The PDK used here is IHP SG13G2 with a modified .lib file: the timing, capacitance and power values were changed, while the .lef, .gds and wire RC files are unchanged. All results below are for the modified .lib, and differ from what the original PDK gives.

File: src/rtl/uart_rx_fifo.sv
// uart_rx_fifo: show-ahead receive FIFO for a UART receiver.
// Each entry is a character, masked to DATA_BITS, plus a frame-error tag.
// If the FIFO is full, a push without a matching pop is dropped and the
// sticky overrun flag is raised.
module uart_rx_fifo #(
    parameter int DATA_BITS = 7,
    parameter int DEPTH     = 8
) (
    input  logic                       clk_i,
    input  logic                       rst_ni,
    input  logic [7:0]                 char_i,
    input  logic                       valid_i,
    input  logic                       frame_error_i,
    input  logic                       ready_i,
    output logic [7:0]                 data_o,
    output logic                       ferr_o,
    output logic                       valid_o,
    output logic [$clog2(DEPTH+1)-1:0] count_o,
    output logic                       overrun_o,
    input  logic                       clr_overrun_i
);

    localparam int PTR_W = $clog2(DEPTH);
    localparam int CNT_W = $clog2(DEPTH+1);
    localparam int ENT_W = DATA_BITS + 1;   // {ferr, char}

    // Storage is never reset. Discarding entries only needs the pointers
    // and the count cleared.
    logic [ENT_W-1:0] mem [DEPTH];

    logic [PTR_W-1:0] wr_ptr_q, wr_ptr_d;
    logic [PTR_W-1:0] rd_ptr_q, rd_ptr_d;
    logic [CNT_W-1:0] count_q, count_d;
    logic             overrun_q, overrun_d;

    logic             push_req;
    logic             pop_en;
    logic             push_en;
    logic             full;
    logic             drop;
    logic [ENT_W-1:0] wr_entry;
    logic [ENT_W-1:0] head_entry;

    // A single push happens when either strobe is high. A frame error wins
    // the tag, so valid_i together with frame_error_i gives one entry with ferr=1.
    assign push_req = valid_i | frame_error_i;
    assign full     = (count_q == CNT_W'(DEPTH));
    assign pop_en   = valid_o & ready_i;
    // When the FIFO is full, a push is accepted only if a pop frees the head slot
    // on the same edge.
    assign push_en  = push_req & (~full | pop_en);
    assign drop     = push_req & full & ~pop_en;
    assign wr_entry = {frame_error_i, char_i[DATA_BITS-1:0]};

    // Next-state logic for the pointers, the occupancy count and the sticky overrun flag
    always_comb begin
        wr_ptr_d  = wr_ptr_q;
        rd_ptr_d  = rd_ptr_q;
        count_d   = count_q;
        overrun_d = overrun_q;

        if (push_en) begin
            wr_ptr_d = wr_ptr_q + PTR_W'(1);
        end
        if (pop_en) begin
            rd_ptr_d = rd_ptr_q + PTR_W'(1);
        end

        if (push_en && !pop_en) begin
            count_d = count_q + CNT_W'(1);
        end else if (pop_en && !push_en) begin
            count_d = count_q - CNT_W'(1);
        end

        // If a drop and a clear occur on the same edge, the drop wins and the flag stays set.
        if (drop) begin
            overrun_d = 1'b1;
        end else if (clr_overrun_i) begin
            overrun_d = 1'b0;
        end
    end

    // Control state register with asynchronous reset
    always_ff @(posedge clk_i or negedge rst_ni) begin
        if (!rst_ni) begin
            wr_ptr_q  <= '0;
            rd_ptr_q  <= '0;
            count_q   <= '0;
            overrun_q <= 1'b0;
        end else begin
            wr_ptr_q  <= wr_ptr_d;
            rd_ptr_q  <= rd_ptr_d;
            count_q   <= count_d;
            overrun_q <= overrun_d;
        end
    end

    // Storage write. Gating on rst_ni blocks writes while reset is asserted.
    always_ff @(posedge clk_i) begin
        if (push_en && rst_ni) begin
            mem[wr_ptr_q] <= wr_entry;
        end
    end

    // Show-ahead read: the head entry comes straight from storage and is
    // forced to zero when the FIFO is empty
    always_comb begin
        head_entry = '0;
        if (valid_o) begin
            head_entry = mem[rd_ptr_q];
        end
    end

    assign valid_o   = (count_q != '0);
    assign data_o    = 8'(head_entry[DATA_BITS-1:0]);
    assign ferr_o    = head_entry[DATA_BITS];
    assign count_o   = count_q;
    assign overrun_o = overrun_q;

endmodule

File: config.mk
export PLATFORM = ihp-sg13g2
export DESIGN_NAME = uart_rx_fifo
export DESIGN_NICKNAME = d
export VERILOG_FILES = /design/src/rtl/uart_rx_fifo.sv
export SDC_FILE = /design/constraint.sdc
export NUM_CORES = 1
export LEC_CHECK = 0
export ABC_AREA = 1
export ABC_CLOCK_PERIOD_IN_PS = 2750
export BUFFER_PORTS_ARGS = -buffer_cell sg13g2_buf_2
export CAP_MARGIN = 20
export CORE_MARGIN = 20
export CORE_UTILIZATION = 59
export CTS_CLUSTER_DIAMETER = 80
export DETAILED_ROUTE_END_ITERATION = 7
export GPL_TIMING_DRIVEN = 0
export LIB_FILES = /design/modified/sg13g2_stdcell_typ_1p20V_25C.lib
export PLACE_DENSITY = 0.92
export SYNTH_ARGS = -nofsm -noshare
export SYNTH_HDL_FRONTEND = slang
export SYNTH_SLANG_ARGS = --single-unit
File: constraint.sdc
create_clock -name clk_i -period 2.75 [get_ports clk_i]
set_input_delay 0.4125 -clock clk_i [delete_from_list [all_inputs] [get_ports clk_i]]
set_output_delay 0.4125 -clock clk_i [all_outputs]
set_load 0.03 [all_outputs]
File: ihp-sg13g2_excerpts/config.mk
# Some lines of ihp-sg13g2/config.mk
# The design's config.mk overrides what is set with ?=.
export DONT_USE_CELLS += \
sg13g2_lgcp_1 \
sg13g2_sighold \
sg13g2_slgcp_1 \
sg13g2_dfrbp_2
export IO_PLACER_V ?= Metal2
export IO_PLACER_H ?= Metal3
export MIN_ROUTING_LAYER    ?= Metal2
export MAX_ROUTING_LAYER    ?= Metal5
File: ihp-sg13g2_excerpts/tech.lef
# Some lines of ihp-sg13g2/lef/sg13g2_tech.lef
LAYER Metal2
  TYPE ROUTING ;
  DIRECTION VERTICAL ;
  PITCH 0.48 ;
  WIDTH 0.20 ;
END Metal2
LAYER Metal3
  TYPE ROUTING ;
  DIRECTION HORIZONTAL ;
  PITCH 0.42 ;
  WIDTH 0.20 ;
END Metal3
LAYER Metal4
  TYPE ROUTING ;
  DIRECTION VERTICAL ;
  PITCH 0.48 ;
  WIDTH 0.20 ;
END Metal4
LAYER Metal5
  TYPE ROUTING ;
  DIRECTION HORIZONTAL ;
  PITCH 0.42 ;
  WIDTH 0.20 ;
END Metal5
# Some lines of ihp-sg13g2/lef/sg13g2_stdcell.lef
SITE CoreSite
  CLASS CORE ;
  SIZE 0.48 BY 3.78 ;
END CoreSite
File: ihp-sg13g2_excerpts/setRC.tcl
# Some lines of ihp-sg13g2/setRC.tcl
# Resistance in kohm and capacitance in pF, per um of wire. Final timing uses extracted values instead.
set_layer_rc -layer Metal2 -resistance 2.53519E-03 -capacitance 1.69121E-04
set_layer_rc -layer Metal3 -resistance 1.54329E-03 -capacitance 1.82832E-04
set_layer_rc -layer Metal4 -resistance 6.31424E-04 -capacitance 1.66454E-04
set_layer_rc -layer Metal5 -resistance 6.84051E-04 -capacitance 8.57431E-05
set_wire_rc -signal -resistance 2.07259E-03 -capacitance 1.73072E-04
set_wire_rc -clock -resistance 2.48603E-03 -capacitance 1.44812E-04
File: ihp-sg13g2_excerpts/modified/cells.lib
/* Modified .lib (not the original IHP SG13G2 values) */
/* Excerpt of the modified library that the flow read. Cells: for some kinds of gate, the type with
   the most instances after synthesis (run 1). It also covers part of the worst setup path after
   synthesis (run 1). Some of that path's arcs have their delay table, with only the index points
   near the path's slews and loads. Of an arc's conditions, only those that set its delay on the
   path are kept. The other tables are samples, cut to their first index points. Other cells,
   attributes and tables are omitted. */
/* /design/modified/sg13g2_stdcell_typ_1p20V_25C.lib (modified) */
library (sg13g2_stdcell_typ_1p20V_25C) {
  delay_model : table_lookup;
  capacitive_load_unit (1,pf);
  leakage_power_unit : "1pW";
  time_unit : "1ns";
  voltage_unit : "1V";
  nom_voltage : 1.2;
  power_lut_template (POWER_7x7ds1) {
    variable_1 : input_transition_time;
    variable_2 : total_output_net_capacitance;
  }
  lu_table_template (TIMING_DELAY_7x7ds1) {
    variable_1 : input_net_transition;
    variable_2 : total_output_net_capacitance;
  }
  power_lut_template (passive_POWER_7x1ds1) {
    variable_1 : input_transition_time;
  }
  cell (sg13g2_a21oi_1) {
    area : 9.072;
    cell_leakage_power : 107.608;
    pin (Y) {
      direction : "output";
      function : "!((A1*A2)+B1)";
    }
    pin (A1) {
      direction : "input";
      capacitance : 0.00298378;
      rise_capacitance : 0.00295606;
      fall_capacitance : 0.0030115;
    }
    pin (A2) {
      direction : "input";
      capacitance : 0.003019;
      rise_capacitance : 0.00306486;
      fall_capacitance : 0.00297313;
    }
    pin (B1) {
      direction : "input";
      capacitance : 0.00284951;
      rise_capacitance : 0.00291931;
      fall_capacitance : 0.00277971;
    }
  }
  cell (sg13g2_a21oi_2) {
    area : 14.5152;
    pin (Y) {
      direction : "output";
      function : "!((A1*A2)+B1)";
      timing () {
        related_pin : "B1";
        timing_sense : negative_unate;
        timing_type : combinational;
        when : "(A1 * !A2)";
        cell_rise (TIMING_DELAY_7x7ds1) {
          index_1 ("0.0186, 0.0966, 0.174");
          index_2 ("0.001, 0.0468");
          values ( \
            "0.0434151, 0.191374", \
            "0.0713386, 0.229429", \
            "0.0876624, 0.266042" \
          );
        }
      }
    }
    pin (A1) {
      direction : "input";
      capacitance : 0.00575491;
      rise_capacitance : 0.00570053;
      fall_capacitance : 0.00580928;
    }
    pin (A2) {
      direction : "input";
      capacitance : 0.00601948;
      rise_capacitance : 0.00610965;
      fall_capacitance : 0.00592931;
    }
    pin (B1) {
      direction : "input";
      capacitance : 0.00558371;
      rise_capacitance : 0.00572383;
      fall_capacitance : 0.00544357;
    }
  }
  cell (sg13g2_and3_1) {
    area : 12.7008;
    cell_leakage_power : 121.729;
    pin (X) {
      direction : "output";
      function : "(A*B*C)";
      timing () {
        related_pin : "A";
        timing_sense : positive_unate;
        timing_type : combinational;
        cell_rise (TIMING_DELAY_7x7ds1) {
          index_1 ("0.0186, 0.0966");
          index_2 ("0.001, 0.0234");
          values ( \
            "0.111476, 0.20523", \
            "0.150908, 0.245294" \
          );
        }
      }
    }
    pin (A) {
      direction : "input";
      capacitance : 0.00220608;
      rise_capacitance : 0.00219988;
      fall_capacitance : 0.00221226;
    }
    pin (B) {
      direction : "input";
      capacitance : 0.00218754;
      rise_capacitance : 0.00222418;
      fall_capacitance : 0.00215089;
    }
    pin (C) {
      direction : "input";
      capacitance : 0.00219456;
      rise_capacitance : 0.00224165;
      fall_capacitance : 0.00214746;
    }
  }
  cell (sg13g2_buf_8) {
    area : 23.5872;
    cell_leakage_power : 401.76;
    pin (X) {
      direction : "output";
      function : "A";
      timing () {
        related_pin : "A";
        timing_sense : positive_unate;
        timing_type : combinational;
        cell_rise (TIMING_DELAY_7x7ds1) {
          index_1 ("0.0186, 0.0966, 0.174");
          index_2 ("0.001, 0.1872");
          values ( \
            "0.0787773, 0.181483", \
            "0.132087, 0.23645", \
            "0.166769, 0.273901" \
          );
        }
      }
    }
    pin (A) {
      direction : "input";
      capacitance : 0.00899407;
      rise_capacitance : 0.00914429;
      fall_capacitance : 0.00884386;
    }
  }
  cell (sg13g2_dfrbpq_1) {
    area : 48.9888;
    cell_leakage_power : 321.625;
    pin (Q) {
      direction : "output";
      function : "IQ";
      timing () {
        related_pin : "CLK";
        timing_sense : non_unate;
        timing_type : rising_edge;
        cell_fall (TIMING_DELAY_7x7ds1) {
          index_1 ("0.0186, 0.0966");
          index_2 ("0.0234, 0.039, 0.0648, 0.108");
          values ( \
            "0.355501, 0.414343, 0.51146, 0.67397", \
            "0.41965, 0.478725, 0.575792, 0.738045" \
          );
        }
      }
    }
    pin (CLK) {
      direction : "input";
      capacitance : 0.00243732;
      rise_capacitance : 0.00261303;
      fall_capacitance : 0.00223232;
      internal_power () {
        rise_power (passive_POWER_7x1ds1) {
          index_1 ("0.0186, 0.0966");
          values ( \
            "0.00927931, 0.00895482" \
          );
        }
      }
    }
    pin (D) {
      direction : "input";
      capacitance : 0.00124927;
      rise_capacitance : 0.00124039;
      fall_capacitance : 0.00125815;
    }
    pin (RESET_B) {
      direction : "input";
      capacitance : 0.00447626;
      rise_capacitance : 0.004485;
      fall_capacitance : 0.00446897;
    }
    ff (IQ,IQN) {
      clear : "RESET_B'";
      clocked_on : "CLK";
      next_state : "D";
    }
  }
  cell (sg13g2_inv_1) {
    area : 5.4432;
    cell_leakage_power : 35.9118;
    pin (Y) {
      direction : "output";
      function : "!(A)";
    }
    pin (A) {
      direction : "input";
      capacitance : 0.00283878;
      rise_capacitance : 0.00289001;
      fall_capacitance : 0.00278755;
    }
  }
  cell (sg13g2_inv_2) {
    area : 7.2576;
    pin (Y) {
      direction : "output";
      function : "!(A)";
      timing () {
        related_pin : "A";
        timing_sense : negative_unate;
        timing_type : combinational;
        cell_fall (TIMING_DELAY_7x7ds1) {
          index_1 ("0.0186, 0.0966");
          index_2 ("0.001, 0.0468, 0.078");
          values ( \
            "0.0169567, 0.0702336, 0.104033", \
            "0.0335337, 0.114904, 0.151939" \
          );
        }
      }
    }
    pin (A) {
      direction : "input";
      capacitance : 0.00561813;
      rise_capacitance : 0.00571864;
      fall_capacitance : 0.00551762;
    }
  }
  cell (sg13g2_nand2_1) {
    area : 7.2576;
    cell_leakage_power : 46.31;
    pin (Y) {
      direction : "output";
      function : "!(A*B)";
      internal_power () {
        related_pin : "B";
        rise_power (POWER_7x7ds1) {
          index_1 ("0.0186, 0.0966");
          index_2 ("0.001, 0.0234, 0.039");
          values ( \
            "0.00191815, 0.00206323, 0.00203896", \
            "0.00176814, 0.00192937, 0.00193448" \
          );
        }
      }
    }
    pin (A) {
      direction : "input";
      capacitance : 0.0026262;
      rise_capacitance : 0.00266415;
      fall_capacitance : 0.00258824;
    }
    pin (B) {
      direction : "input";
      capacitance : 0.00271009;
      rise_capacitance : 0.00281739;
      fall_capacitance : 0.00260278;
    }
  }
  cell (sg13g2_nand2_2) {
    area : 10.8864;
    pin (Y) {
      direction : "output";
      function : "!(A*B)";
      timing () {
        related_pin : "A";
        timing_sense : negative_unate;
        timing_type : combinational;
        cell_rise (TIMING_DELAY_7x7ds1) {
          index_1 ("0.0186, 0.0966, 0.174, 0.3294");
          index_2 ("0.001, 0.0468");
          values ( \
            "0.0226937, 0.0962293", \
            "0.0432588, 0.143581", \
            "0.0531954, 0.180889", \
            "0.065108, 0.239037" \
          );
        }
        cell_fall (TIMING_DELAY_7x7ds1) {
          index_1 ("0.0966, 0.174, 0.3294");
          index_2 ("0.001, 0.0468, 0.078");
          values ( \
            "0.0540173, 0.188572, 0.263282", \
            "0.0671099, 0.228486, 0.307779", \
            "0.0847324, 0.291283, 0.383977" \
          );
        }
      }
    }
    pin (A) {
      direction : "input";
      capacitance : 0.00508837;
      rise_capacitance : 0.00517264;
      fall_capacitance : 0.00500412;
    }
    pin (B) {
      direction : "input";
      capacitance : 0.00519895;
      rise_capacitance : 0.0054166;
      fall_capacitance : 0.00498129;
    }
  }
  cell (sg13g2_nand3_1) {
    area : 9.072;
    pin (Y) {
      direction : "output";
      function : "!(A*B*C)";
      timing () {
        related_pin : "A";
        timing_sense : negative_unate;
        timing_type : combinational;
        cell_rise (TIMING_DELAY_7x7ds1) {
          index_1 ("0.0186, 0.0966");
          index_2 ("0.001, 0.0234");
          values ( \
            "0.0284366, 0.0992198", \
            "0.0547166, 0.146928" \
          );
        }
      }
    }
    pin (A) {
      direction : "input";
      capacitance : 0.00262059;
      rise_capacitance : 0.00265332;
      fall_capacitance : 0.00258786;
    }
    pin (B) {
      direction : "input";
      capacitance : 0.00273864;
      rise_capacitance : 0.00283457;
      fall_capacitance : 0.0026427;
    }
    pin (C) {
      direction : "input";
      capacitance : 0.00271104;
      rise_capacitance : 0.00282123;
      fall_capacitance : 0.00260086;
    }
  }
  cell (sg13g2_nor2_1) {
    area : 7.2576;
    cell_leakage_power : 45.6079;
    pin (Y) {
      direction : "output";
      function : "!(A+B)";
    }
    pin (A) {
      direction : "input";
      capacitance : 0.00370963;
      rise_capacitance : 0.00367486;
      fall_capacitance : 0.0037444;
    }
    pin (B) {
      direction : "input";
      capacitance : 0.00356125;
      rise_capacitance : 0.00365118;
      fall_capacitance : 0.00347131;
    }
  }
  cell (sg13g2_nor2_2) {
    area : 10.8864;
    pin (Y) {
      direction : "output";
      function : "!(A+B)";
      timing () {
        related_pin : "A";
        timing_sense : negative_unate;
        timing_type : combinational;
        cell_rise (TIMING_DELAY_7x7ds1) {
          index_1 ("0.0966, 0.174, 0.3294");
          index_2 ("0.001, 0.0234");
          values ( \
            "0.0815465, 0.177967", \
            "0.0969675, 0.208949", \
            "0.115234, 0.258028" \
          );
        }
      }
    }
    pin (A) {
      direction : "input";
      capacitance : 0.00708005;
      rise_capacitance : 0.00702427;
      fall_capacitance : 0.00713583;
    }
    pin (B) {
      direction : "input";
      capacitance : 0.00683727;
      rise_capacitance : 0.00701637;
      fall_capacitance : 0.00665816;
    }
  }
  cell (sg13g2_o21ai_1) {
    area : 9.072;
    cell_leakage_power : 102.578;
    pin (Y) {
      direction : "output";
      function : "!((A1+A2)*B1)";
      timing () {
        related_pin : "A1";
        timing_sense : negative_unate;
        timing_type : combinational;
        cell_rise (TIMING_DELAY_7x7ds1) {
          index_1 ("0.0186, 0.0966, 0.174");
          index_2 ("0.001, 0.0234");
          values ( \
            "0.106278, 0.355567", \
            "0.151604, 0.407091", \
            "0.181076, 0.451186" \
          );
        }
      }
      internal_power () {
        related_pin : "B1";
        rise_power (POWER_7x7ds1) {
          index_1 ("0.0186, 0.0966");
          index_2 ("0.001, 0.0234, 0.039");
          values ( \
            "0.00160531, 0.00209212, 0.00208489", \
            "0.00145993, 0.00186839, 0.00190533" \
          );
        }
      }
    }
    pin (A1) {
      direction : "input";
      capacitance : 0.00360756;
      rise_capacitance : 0.00370667;
      fall_capacitance : 0.00350844;
    }
    pin (A2) {
      direction : "input";
      capacitance : 0.00357444;
      rise_capacitance : 0.00377447;
      fall_capacitance : 0.00337442;
    }
    pin (B1) {
      direction : "input";
      capacitance : 0.0034343;
      rise_capacitance : 0.00353059;
      fall_capacitance : 0.00333801;
    }
  }
  cell (sg13g2_tiehi) {
    area : 7.2576;
    cell_leakage_power : 45.8722;
    pin (L_HI) {
      direction : "output";
      function : "1";
    }
  }
  cell (sg13g2_xnor2_1) {
    area : 14.5152;
    cell_leakage_power : 114.913;
    pin (Y) {
      direction : "output";
      function : "!(A^B)";
      timing () {
        related_pin : "A";
        timing_sense : non_unate;
        timing_type : combinational;
        cell_rise (TIMING_DELAY_7x7ds1) {
          index_1 ("0.0186, 0.0966");
          index_2 ("0.001, 0.0234");
          values ( \
            "0.0951932, 0.326226", \
            "0.143391, 0.38252" \
          );
        }
      }
    }
    pin (A) {
      direction : "input";
      capacitance : 0.00590288;
      rise_capacitance : 0.00593773;
      fall_capacitance : 0.00586803;
    }
    pin (B) {
      direction : "input";
      capacitance : 0.00534273;
      rise_capacitance : 0.00536509;
      fall_capacitance : 0.00532036;
    }
  }
}
The following results are with the modified .lib, not the original.
Cells and area after synthesis (run 1), for the excerpt's cell types
{ "synth_cell_usage": {"columns": ["cell", "n", "total_area_um2"], "rows": [
  ["nand2_1", 110, 798.3],
  ["dfrbpq_1", 75, 3674.2],
  ["o21ai_1", 68, 616.9],
  ["inv_1", 27, 147.0],
  ["nand3_1", 23, 208.7],
  ["nand2_2", 15, 163.3],
  ["buf_8", 8, 188.7],
  ["and3_1", 8, 101.6],
  ["inv_2", 6, 43.5],
  ["nor2_1", 5, 36.3],
  ["xnor2_1", 4, 58.1],
  ["a21oi_1", 2, 18.1],
  ["a21oi_2", 1, 14.5],
  ["nor2_2", 1, 10.9],
  ["tiehi", 1, 7.3],
  ["types not in the excerpt (10)", 68, 656.8],
  ["total", 422, 6744.1]
]} }

Cell delays on the worst setup path before layout (run 1)
No wires, ideal clock.
{ "synth_launch": {"path_type": "register -> register", "launch_clock_arrival_ns": 0.0000} }
{ "synth_path_arcs": {"columns": ["cell", "arc", "edges", "in_slew_ns", "load_pF", "cell_delay_ns"], "rows": [
  ["dfrbpq_1", "CLK->Q", "rise->fall", 0.0000, 0.0544, 0.4570],
  ["nor2_2", "A->Y", "fall->rise", 0.2907, 0.0108, 0.1700],
  ["nand2_2", "A->Y", "rise->fall", 0.1283, 0.0522, 0.2181],
  ["nand2_2", "A->Y", "fall->rise", 0.1917, 0.0118, 0.0860],
  ["nand3_1", "A->Y", "rise->fall", 0.0710, 0.0130, 0.1532],
  ["nand2_2", "A->Y", "fall->rise", 0.1487, 0.0116, 0.0775],
  ["inv_2", "A->Y", "rise->fall", 0.0824, 0.0054, 0.0379],
  ["a21oi_2", "B1->Y", "fall->rise", 0.0251, 0.0109, 0.0780],
  ["nand2_2", "A->Y", "rise->fall", 0.1069, 0.0050, 0.0678],
  ["nand2_2", "A->Y", "fall->rise", 0.0482, 0.0053, 0.0384],
  ["nand2_1", "A->Y", "rise->fall", 0.0376, 0.0026, 0.0474],
  ["nand3_1", "A->Y", "fall->rise", 0.0346, 0.0028, 0.0399],
  ["nand2_1", "B->Y", "rise->fall", 0.0738, 0.0013, 0.0596]
]} }
{ "synth_capture": {"arrival_time_ns": 1.5308, "required_time_ns": 2.5441, "path_slack_ns": 1.0133} }

The following results are with the modified .lib, not the original.
==> results of run 1 <==
-- flip-flops by register name (all words and copies together), names as in the netlist --
register   cells
mem           64
overrun_o      1
wr_ptr_q       3
rd_ptr_q       3
count_o        4
-- layout make-up --
class / count / area (um^2) / area share
Tie cell: 65 / 472 / 0.0579
Timing Repair Buffer: 46 / 481 / 0.0590
Clock buffer: 22 / 437 / 0.0537
Sequential cell: 75 / 3670 / 0.451
Inverter: 33 / 196 / 0.0241
Buffer: 16 / 267 / 0.0328
Multi-Input combinational cell: 296 / 2620 / 0.321
-- how the worst max path moves through the flow --
stage                       to  cells past startpoint  slack [ns]         from
finish               data_o[0]                     10         0.1  rd_ptr_q[0]
global route         data_o[0]                     10       -0.03  rd_ptr_q[0]
CTS                  data_o[4]                     10        0.02  rd_ptr_q[0]
detailed placement   data_o[4]                     12        0.18  rd_ptr_q[0]
global placement     data_o[0]                      9        0.72  rd_ptr_q[0]
floorplan           count_o[3]                     12        1.01   count_o[0]
-- kinds of logic (layout without fill, tap and decap cells) --
logic type      Yosys count  after routing  synth area share
other cells               2             65           0.00215
compound gates           73             73            0.0998
flops                    75             75             0.545
simple gates            218            218             0.277
buf+inv                  49            117            0.0656
xor+xnor                  5              5            0.0108
-- power by group --
part	internal (mW)	total [mW]	switching (mW)
registers	1.81	2.00	0.186
logic	0.660	1.56	0.904
clock network	0.457	0.733	0.276
-- repair_timing --
action	4_1_cts	5_1_grt
pin swaps	0	5
cloned	0	0
gates resized for setup	11	14
endpoints found under the setup margin	8	7
-- synthesized netlist by cell type, drive strengths merged --
master / n / share of area
o21ai: 68 / 0.091
buf: 16 / 0.037
nand3: 23 / 0.031
inv: 33 / 0.028
a22oi: 1 / 0.0016
xor2: 1 / 0.0022
tielo: 1 / 0.0011
nand2: 125 / 0.14
nand3b: 1 / 0.0019
nand4: 17 / 0.027
and3: 8 / 0.015
a21o: 1 / 0.0019
a21oi: 3 / 0.0048
dfrbpq: 75 / 0.54
nand2b: 38 / 0.052
tiehi: 1 / 0.0011
xnor2: 4 / 0.0086
nor2: 6 / 0.0070
-- per-layer routing --
metal   share of wire  wire (um)
Metal2           0.52       6980
Metal3           0.41       5560
Metal4          0.067        899
Metal5        0.00074         10
-- through the flow --
step / TNS, ns / util / hold slack, ns
final: 0 / 0.749 / 0.149
after global routing: -0.0297 / 0.749 / 0.135
after CTS: 0 / 0.742 / 0.135
after detailed placement: 0 / 0.697 / 0.464
after global placement: 0 / 0.684 / 0.455
after floorplan: 0 / - / 0.440
-- critical path: stages, from the launching register on --
cell and delay, ns:
dfrbpq_1 0.31, buf_2 0.14, buf_8 0.13, nand2_1 0.06, inv_1 0.14, buf_1 0.19, buf_2 0.20, nand2_1 0.08
nand4_1 0.09, and3_1 0.20, buf_4 0.19
==> flow_summary.json, run 1 <==
{
  "status": "finished with violations",
  "violations": "max-fanout violations",
  "pin_count": 29,
  "die_x_um": 147,
  "layout-drive-gt1-share": 0.168,
  "tightest_slew_ns": 0.368,
  "coreArea_mm2": 0.0109,
  "maxCapViolCount": 0,
  "first_iter_violations": 282,
  "rows": 27,
  "cts_tree": "done",
  "placed_area_mm2": 0.00758,
  "cts_buffers": 17,
  "fin_area_mm2": 0.00814,
  "dr_total_vias": 3306,
  "cp.arrival_ns": 2.24,
  "grt-ovfl-total": 0,
  "crit_type": "reg -> out",
  "fin_cells": 553,
  "finalCriticalPeriod_ns": 2.65,
  "final_common_cell": "nand2_1",
  "track_usage": 0.0858,
  "cts_root_buf": "buf_4",
  "post_drt_wl_per_cell_um": 24.3,
  "use_metal2": 0.226,
  "dp_cells": 531,
  "clockBufferDepth": 2,
  "end_kind": "output port",
  "route.detailed.drc": 0,
  "power_mw": 4.30,
  "r2r_cells": 12,
  "drv_fanout": 1,
  "ir_drop_v": 0.00455,
  "pre_cts_ws_ns": 0.177,
  "synth-seq-area-share": 0.545,
  "path_max_fanout": 8,
  "worstReg2RegStart": "count_o[0]",
  "portBuffers": 26,
  "die_area_mm2": 0.0216,
  "gr-usage-metal3": 0.127,
  "grt_max_degree": 17,
  "powerDensity_mw_per_mm2": 528,
  "layout.cells.most_common_list": "109 x nand2_1, 75 x dfrbpq_1, 68 x o21ai_1",
  "grt_pass1_wl_mm": 20.6,
  "first_pass_iters": 5,
  "maxSlewViolCount": 0,
  "area_growth_pct": 20.7,
  "avgSynthCellArea_um2": 16.0,
  "antenna_cells": 0,
  "grt_busiest_layer": "Metal2",
  "antenna_found_initial": 0,
  "use_metal4": 0.00279,
  "required_ns": 2.34,
  "cts_setup_buffers": 0,
  "setup_viol": 0,
  "regToRegSetupSlack_ns": 0.55,
  "clk_pin_slew_ns": 0.05,
  "reg2reg_to": "mem[5][6]",
  "fin_nets": 564,
  "synth_warnings": 1,
  "fmax_mhz": 377,
  "initial_core_util": 0.620,
  "syn_inst": 422,
  "leakage_nw": 160,
  "synthDistinctLibCells": 25,
  "place.gp.congestion": 0.484,
  "start_kind": "flip-flop",
  "drt_wl_total_mm": 13.4,
  "insertion_delay_ns": 0.50,
  "setup_ws_ns": 0.0979,
  "min_delay_path_depth": 2,
  "hpwlAfterDp_mm": 10.1,
  "hp-class": "in -> reg",
  "synth_area_mm2": 0.00674,
  "finalHoldViolCount": 0,
  "cts_max_level": 4,
  "cts_hold_buf": 0,
  "holdPathEnd": "overrun_o",
  "grt_pass1_vias": 3119,
  "die_height_um": 147,
  "slew_headroom": 0.853,
  "vias_per_cell": 5.98,
  "min_period_over_period": 0.964,
  "nWellTaps": 0,
  "min_from": "clr_overrun_i",
  "clock_skew_ns": 0.00807,
  "synth-seq-cells": 75,
  "ant_nets": 0,
  "cts.sinks": 75,
  "fillerInstances": 476
}
No activity file was read; power rests on OpenSTA's default activity.
==> run 2, diff against run 1 <==
--- a/config.mk
+++ b/config.mk
@@ -8,7 +8,6 @@
 export ABC_AREA = 1
 export ABC_CLOCK_PERIOD_IN_PS = 2750
 export BUFFER_PORTS_ARGS = -buffer_cell sg13g2_buf_2
-export CAP_MARGIN = 20
 export CORE_MARGIN = 20
 export CORE_UTILIZATION = 59
 export CTS_CLUSTER_DIAMETER = 80
==> constraint.sdc (replaced) <==
create_clock -name clk_i -period 2.75 [get_ports clk_i]
set_input_delay 0.4125 -clock clk_i [delete_from_list [all_inputs] [get_ports clk_i]]
set_output_delay 0.4125 -clock clk_i [all_outputs]
set_load 0.05 [all_outputs]
The following results are with the modified .lib, not the original.
==> run 2 against run 1 <==
The flow still finishes with violations (max-fanout violations). Maximum frequency is 0.56% higher. Final cell count is the same. Cell area rose by 0.60%. Via count down 0.27%. Largest power group unchanged. Critical path depth shrank 3. Register-to-register slack is essentially flat. Worst setup slack better by 0.015 ns. Combinational power rose by 12%. Die area is the same. First-iteration DRC count up 11%. Largest cell class unchanged. Critical path type unchanged. Utilization up 0.45 points. Power is 4.3% higher.
==> flow_summary.json, run 2 (synthesis gave the netlist of run 1 again) <==
{
  "status": "finished with violations",
  "violations": "max-fanout violations",
  "layout-drive-gt1-share": 0.170,
  "setup_viol": 0,
  "clock_skew_ns": 0.00731,
  "ir_drop_v": 0.00491,
  "fin_tns_setup_ns": 0,
  "drt_wl_total_mm": 13.5,
  "largest_reg_flops": 64,
  "layout.cells.most_common_list": "109 x nand2_1, 75 x dfrbpq_1, 68 x o21ai_1",
  "nWellTaps": 0,
  "ant_nets": 0,
  "fmax_mhz": 379,
  "grt_pass1_wl_mm": 20.7,
  "die_x_um": 147,
  "fin_nets": 564,
  "powerDensity_mw_per_mm2": 547,
  "drv_fanout": 1,
  "post_drt_wl_per_cell_um": 24.4,
  "place.gp.congestion": 0.484,
  "slew_headroom": 0.855,
  "pin_count": 29,
  "vias_per_cell": 5.96,
  "die_height_um": 147,
  "die_area_mm2": 0.0216,
  "finalHoldViolCount": 0,
  "grt_pass1_vias": 3114,
  "tightest_slew_ns": 0.363,
  "cts.sinks": 75,
  "portBuffers": 26,
  "clockBufferDepth": 2,
  "maxSlewViolCount": 0,
  "cts_buffers": 17,
  "end_kind": "output port",
  "utilization": 0.753,
  "hpwlAfterDp_mm": 10.1,
  "clk_pin_slew_ns": 0.05,
  "min_period_over_period": 0.959,
  "insertion_delay_ns": 0.50,
  "cts_tree": "done",
  "leakage_nw": 159,
  "power_mw": 4.48,
  "route.detailed.drc": 0,
  "coreArea_mm2": 0.0109,
  "cts_max_level": 4,
  "initial_core_util": 0.620,
  "required_ns": 2.34,
  "start_kind": "flip-flop",
  "hp-class": "in -> reg",
  "dp_cells": 531,
  "largest_register": "mem",
  "first_pass_iters": 4,
  "rows": 27,
  "fin_cells": 553,
  "cts_root_buf": "buf_4",
  "antenna_found_initial": 0,
  "grt-ovfl-total": 0,
  "fillerInstances": 472,
  "grt_max_degree": 17,
  "track_usage": 0.0864,
  "first_iter_violations": 313,
  "area_growth_pct": 21.5,
  "cts_hold_buf": 0,
  "finalCriticalPeriod_ns": 2.64,
  "crit_type": "reg -> out",
  "cp.arrival_ns": 2.22,
  "path_max_fanout": 8,
  "maxCapViolCount": 0,
  "antenna_cells": 0,
  "final_common_cell": "nand2_1",
  "dr_total_vias": 3297
}
==> run 2: timing repair <==
action,4_1_cts,5_1_grt
resized for setup,17,15
pin swaps,0,5
setup endpoints to repair,8,7
setup buffers,0,0
==> run 2: layout make-up <==
| class | instances | area (um^2) | area share |
|---|---|---|---|
| Sequential cell | 75 | 3670 | 0.449 |
| Multi-Input combinational cell | 296 | 2620 | 0.319 |
| Timing Repair Buffer | 46 | 515 | 0.0629 |
| Tie cell | 65 | 472 | 0.0576 |
| Clock buffer | 22 | 437 | 0.0534 |
| Buffer | 16 | 281 | 0.0343 |
| Inverter | 33 | 196 | 0.0239 |
==> run 2: critical path: stages (launching register included) <==
cell and delay, ns:
dfrbpq_1 0.38, inv_1 0.18, buf_1 0.21, buf_1 0.27, nand3_1 0.18, nand4_1 0.12
and3_1 0.22, buf_8 0.16
==> run 2: final timing paths <==
kind                               start          end  slack [ns]  cells after the start
setup / recovery             rd_ptr_q[1]    data_o[6]        0.11                      7
hold / removal             clr_overrun_i    overrun_o        0.15                      2
setup reg to reg              count_o[0]    mem[5][6]        0.54                     12
hold reg to reg                mem[0][2]    mem[0][2]        0.49                      2
max in group asynchronous         rst_ni   count_o[0]        2.09                      2
min in group asynchronous         rst_ni  wr_ptr_q[2]        0.43                      2
==> run 2: report_power, final <==
part	total (mW)	switching (mW)	internal, mW
Combinational	1.75	1.03	0.717
Clock	0.734	0.277	0.457
Sequential	2.00	0.185	1.81
==> run 2: routing by layer <==
metal,track usage,vias up,wire [um]
Metal5,0,-,0
Metal4,0.00279,0,853
Metal3,0.127,161,5590
Metal1,-,1639,-
Metal2,0.228,1497,7040
==> run 2: per-stage QoR <==
step                      hold WS (ns)  setup slack, ns  area [um^2]
after floorplan                  0.440            0.827         7200
after global placement           0.455            0.674         7440
after detailed placement         0.464            0.134         7580
after CTS                        0.135           0.0248         8100
after global routing             0.135          -0.0138         8190
final                            0.147            0.113         8190
==> run 3, diff against run 2 <==
--- a/config.mk
+++ b/config.mk
@@ -15,6 +15,7 @@
 export GPL_TIMING_DRIVEN = 0
 export LIB_FILES = /design/modified/sg13g2_stdcell_typ_1p20V_25C.lib
 export PLACE_DENSITY = 0.92
+export SETUP_SLACK_MARGIN = 0.3
 export SYNTH_ARGS = -nofsm -noshare
 export SYNTH_HDL_FRONTEND = slang
 export SYNTH_SLANG_ARGS = --single-unit
==> constraint.sdc (replaced) <==
create_clock -name clk_i -period 2.75 [get_ports clk_i]
set_input_delay 0.55 -clock clk_i [delete_from_list [all_inputs] [get_ports clk_i]]
set_output_delay 0.55 -clock clk_i [all_outputs]
set_load 0.05 [all_outputs]
The following results are with the modified .lib, not the original.
==> run 3 against run 2 <==
Largest cell class unchanged. Sequential power about the same. Sequential share of layout area fell by 1.5 points. The flow still finishes with violations (max-fanout violations). Worst setup slack better by 0.035 ns. Critical endpoint is now data_o[3]. Maximum frequency is 1.3% higher. Clock power grew 1%. Utilization up 2.7 points. Wire length grew 14%. Combinational power up 15%. Critical path depth grew 3.
==> flow_summary.json, run 3 (synthesis gave the netlist of run 1 again) <==
{
  "antenna_cells": 0,
  "pwr-share-clk": 0.155,
  "first_iter_violations": 382,
  "worst_path_max_delay_cell": "dfrbpq_1",
  "clock_skew_ns": 0.00948,
  "die_area_mm2": 0.0216,
  "cts_hold_buf": 0,
  "cts_buffers": 17,
  "wl_metal2_mm": 7.81,
  "place.gp.congestion": 0.484,
  "finalHoldViolCount": 0,
  "powerDensity_mw_per_mm2": 564,
  "slowest_delay_ns": 0.31,
  "clockBufferDepth": 2,
  "finalCriticalPeriod_ns": 2.60,
  "path_max_fanout": 8,
  "ant_nets": 0,
  "insertion_delay_ns": 0.50,
  "post_drt_wl_per_cell_um": 27.3,
  "rsz0062_at_grt": "yes",
  "maxSlewViolCount": 0,
  "largest_register": "mem",
  "critical_path.most_common_cell": "buf_8",
  "cp_top_family": "buffers and inverters",
  "power_frac_seq": 0.422,
  "hp-class": "in -> reg",
  "cp.arrival_ns": 2.05,
  "drt_wl_total_mm": 15.3,
  "die_height_um": 147,
  "hpwlAfterDp_mm": 10.1,
  "cts.sinks": 75,
  "end_kind": "output port",
  "dr_total_vias": 3525,
  "fin_tns_setup_ns": 0,
  "cts_max_level": 4,
  "die_x_um": 147,
  "initial_core_util": 0.620,
  "setup_viol": 0,
  "status": "finished with violations",
  "cts_root_buf": "buf_4",
  "cts_tree": "done",
  "switching_share": 0.339,
  "timing.hold.ws_ns": 0.283,
  "grt_pass1_vias": 3299,
  "area_growth_pct": 25.8,
  "fmax_mhz": 384,
  "track_usage": 0.0999,
  "portBuffers": 26,
  "rows": 27,
  "tightest_slew_ns": 0.396,
  "path_buf_inv": 6,
  "crit_chain": "buf_2, buf_8, nand2_1, inv_4, buf_8, buf_8, nand2_1, nand4_1, and3_1, buf_8",
  "pwr-share-comb": 0.423,
  "dr_wl_metal3_mm": 6.05,
  "ir_drop_v": 0.00496,
  "layout-drive-gt1-share": 0.193,
  "min_period_over_period": 0.946,
  "drv_fanout": 1,
  "route.detailed.drc": 0,
  "vias_per_cell": 6.28,
  "maxCapViolCount": 0,
  "grt_pass1_wl_mm": 23.6,
  "fin_nets": 572,
  "power_mw": 4.78,
  "pin_count": 29,
  "first_pass_iters": 5,
  "largest_reg_flops": 64,
  "slew_headroom": 0.842,
  "grt-ovfl-total": 0,
  "clk_pin_slew_ns": 0.05,
  "grt_max_degree": 17,
  "violations": "max-fanout violations",
  "power.switching_mw": 1.62,
  "routed-wl-metal4_mm": 1.41,
  "start_kind": "flip-flop",
  "leakage_nw": 153,
  "power.internal_mw": 3.16,
  "coreArea_mm2": 0.0109,
  "required_ns": 2.20,
  "final_common_cell": "nand2_1",
  "nWellTaps": 0,
  "layout.cells.most_common_list": "106 x nand2_1, 74 x dfrbpq_1, 68 x o21ai_1",
  "crit_type": "reg -> out",
  "antenna_found_initial": 0
}
-- run 3: cell count changes in the layout (fill, tap and decap cells not counted) --
cell and delta:
buf_1 +1, inv_8 +1, buf_8 +3, inv_4 +1
nand2_1 -3, inv_2 +1, dfrbpq_2 +1, buf_16 +4
dfrbpq_1 -1, nand2_2 +3, inv_1 -3
-- run 3: final timing paths --
path | startpoint | endpoint | slack [ns] | cells after the start
worst max register to register | count_o[2] | mem[0][6] | 0.50 | 12
min in group asynchronous | rst_ni | wr_ptr_q[2] | 0.59 | 2
max in group asynchronous | rst_ni | count_o[2] | 1.99 | 2
worst min register to register | mem[4][4] | mem[4][4] | 0.49 | 2
worst min-delay path | clr_overrun_i | overrun_o | 0.28 | 2
worst max-delay path | rd_ptr_q[0] | data_o[3] | 0.15 | 10
-- run 3: power groups by stage --
stage          clock (mW)  sequential [mW]  combinational [mW]
6_report            0.741             2.02                2.02
5_1_grt             0.789             2.05                2.16
4_1_cts             0.742             2.00                1.93
3_5_place_dp            0             2.01                1.52
3_3_place_gp            0             1.98                1.42
2_1_floorplan           0             2.00                1.05
-- run 3: stage by stage --
stage          area, um^2  worst slack [ns]  utilization  cells
2_1_floorplan        7200             0.823            -    485
3_3_place_gp         7440             0.537        0.684    511
3_5_place_dp         7580          -0.00313        0.697    531
4_1_cts              8470             0.166        0.779    561
5_1_grt              8480          -0.00601        0.780    561
6_report             8480             0.147        0.780    561
-- run 3: per-layer routing --
metal | part of all wire | track usage | up-vias
Metal1 | - | - | 1655
Metal2 | 0.51 | 0.270 | 1621
Metal3 | 0.39 | 0.140 | 240
Metal4 | 0.092 | 0.00731 | 9
Metal5 | 0.0029 | 0 | -
-- run 3: what timing repair did --
item | CTS | global route
gates cloned | 0 | 0
setup endpoints to repair | 8 | 16
gates resized for setup | 57 | 6
pin swaps | 7 | 6
setup buffers | 8 | 0
-- run 3: cell type report --
cell class / instances / area (um^2)
multi-input cells: 296 / 2630
clock buffers: 22 / 437
plain buffers: 16 / 321
tie cells: 65 / 472
flip-flops and latches: 75 / 3680
repair buffers: 54 / 735
fillers: 424 / 2390
inverters: 33 / 216
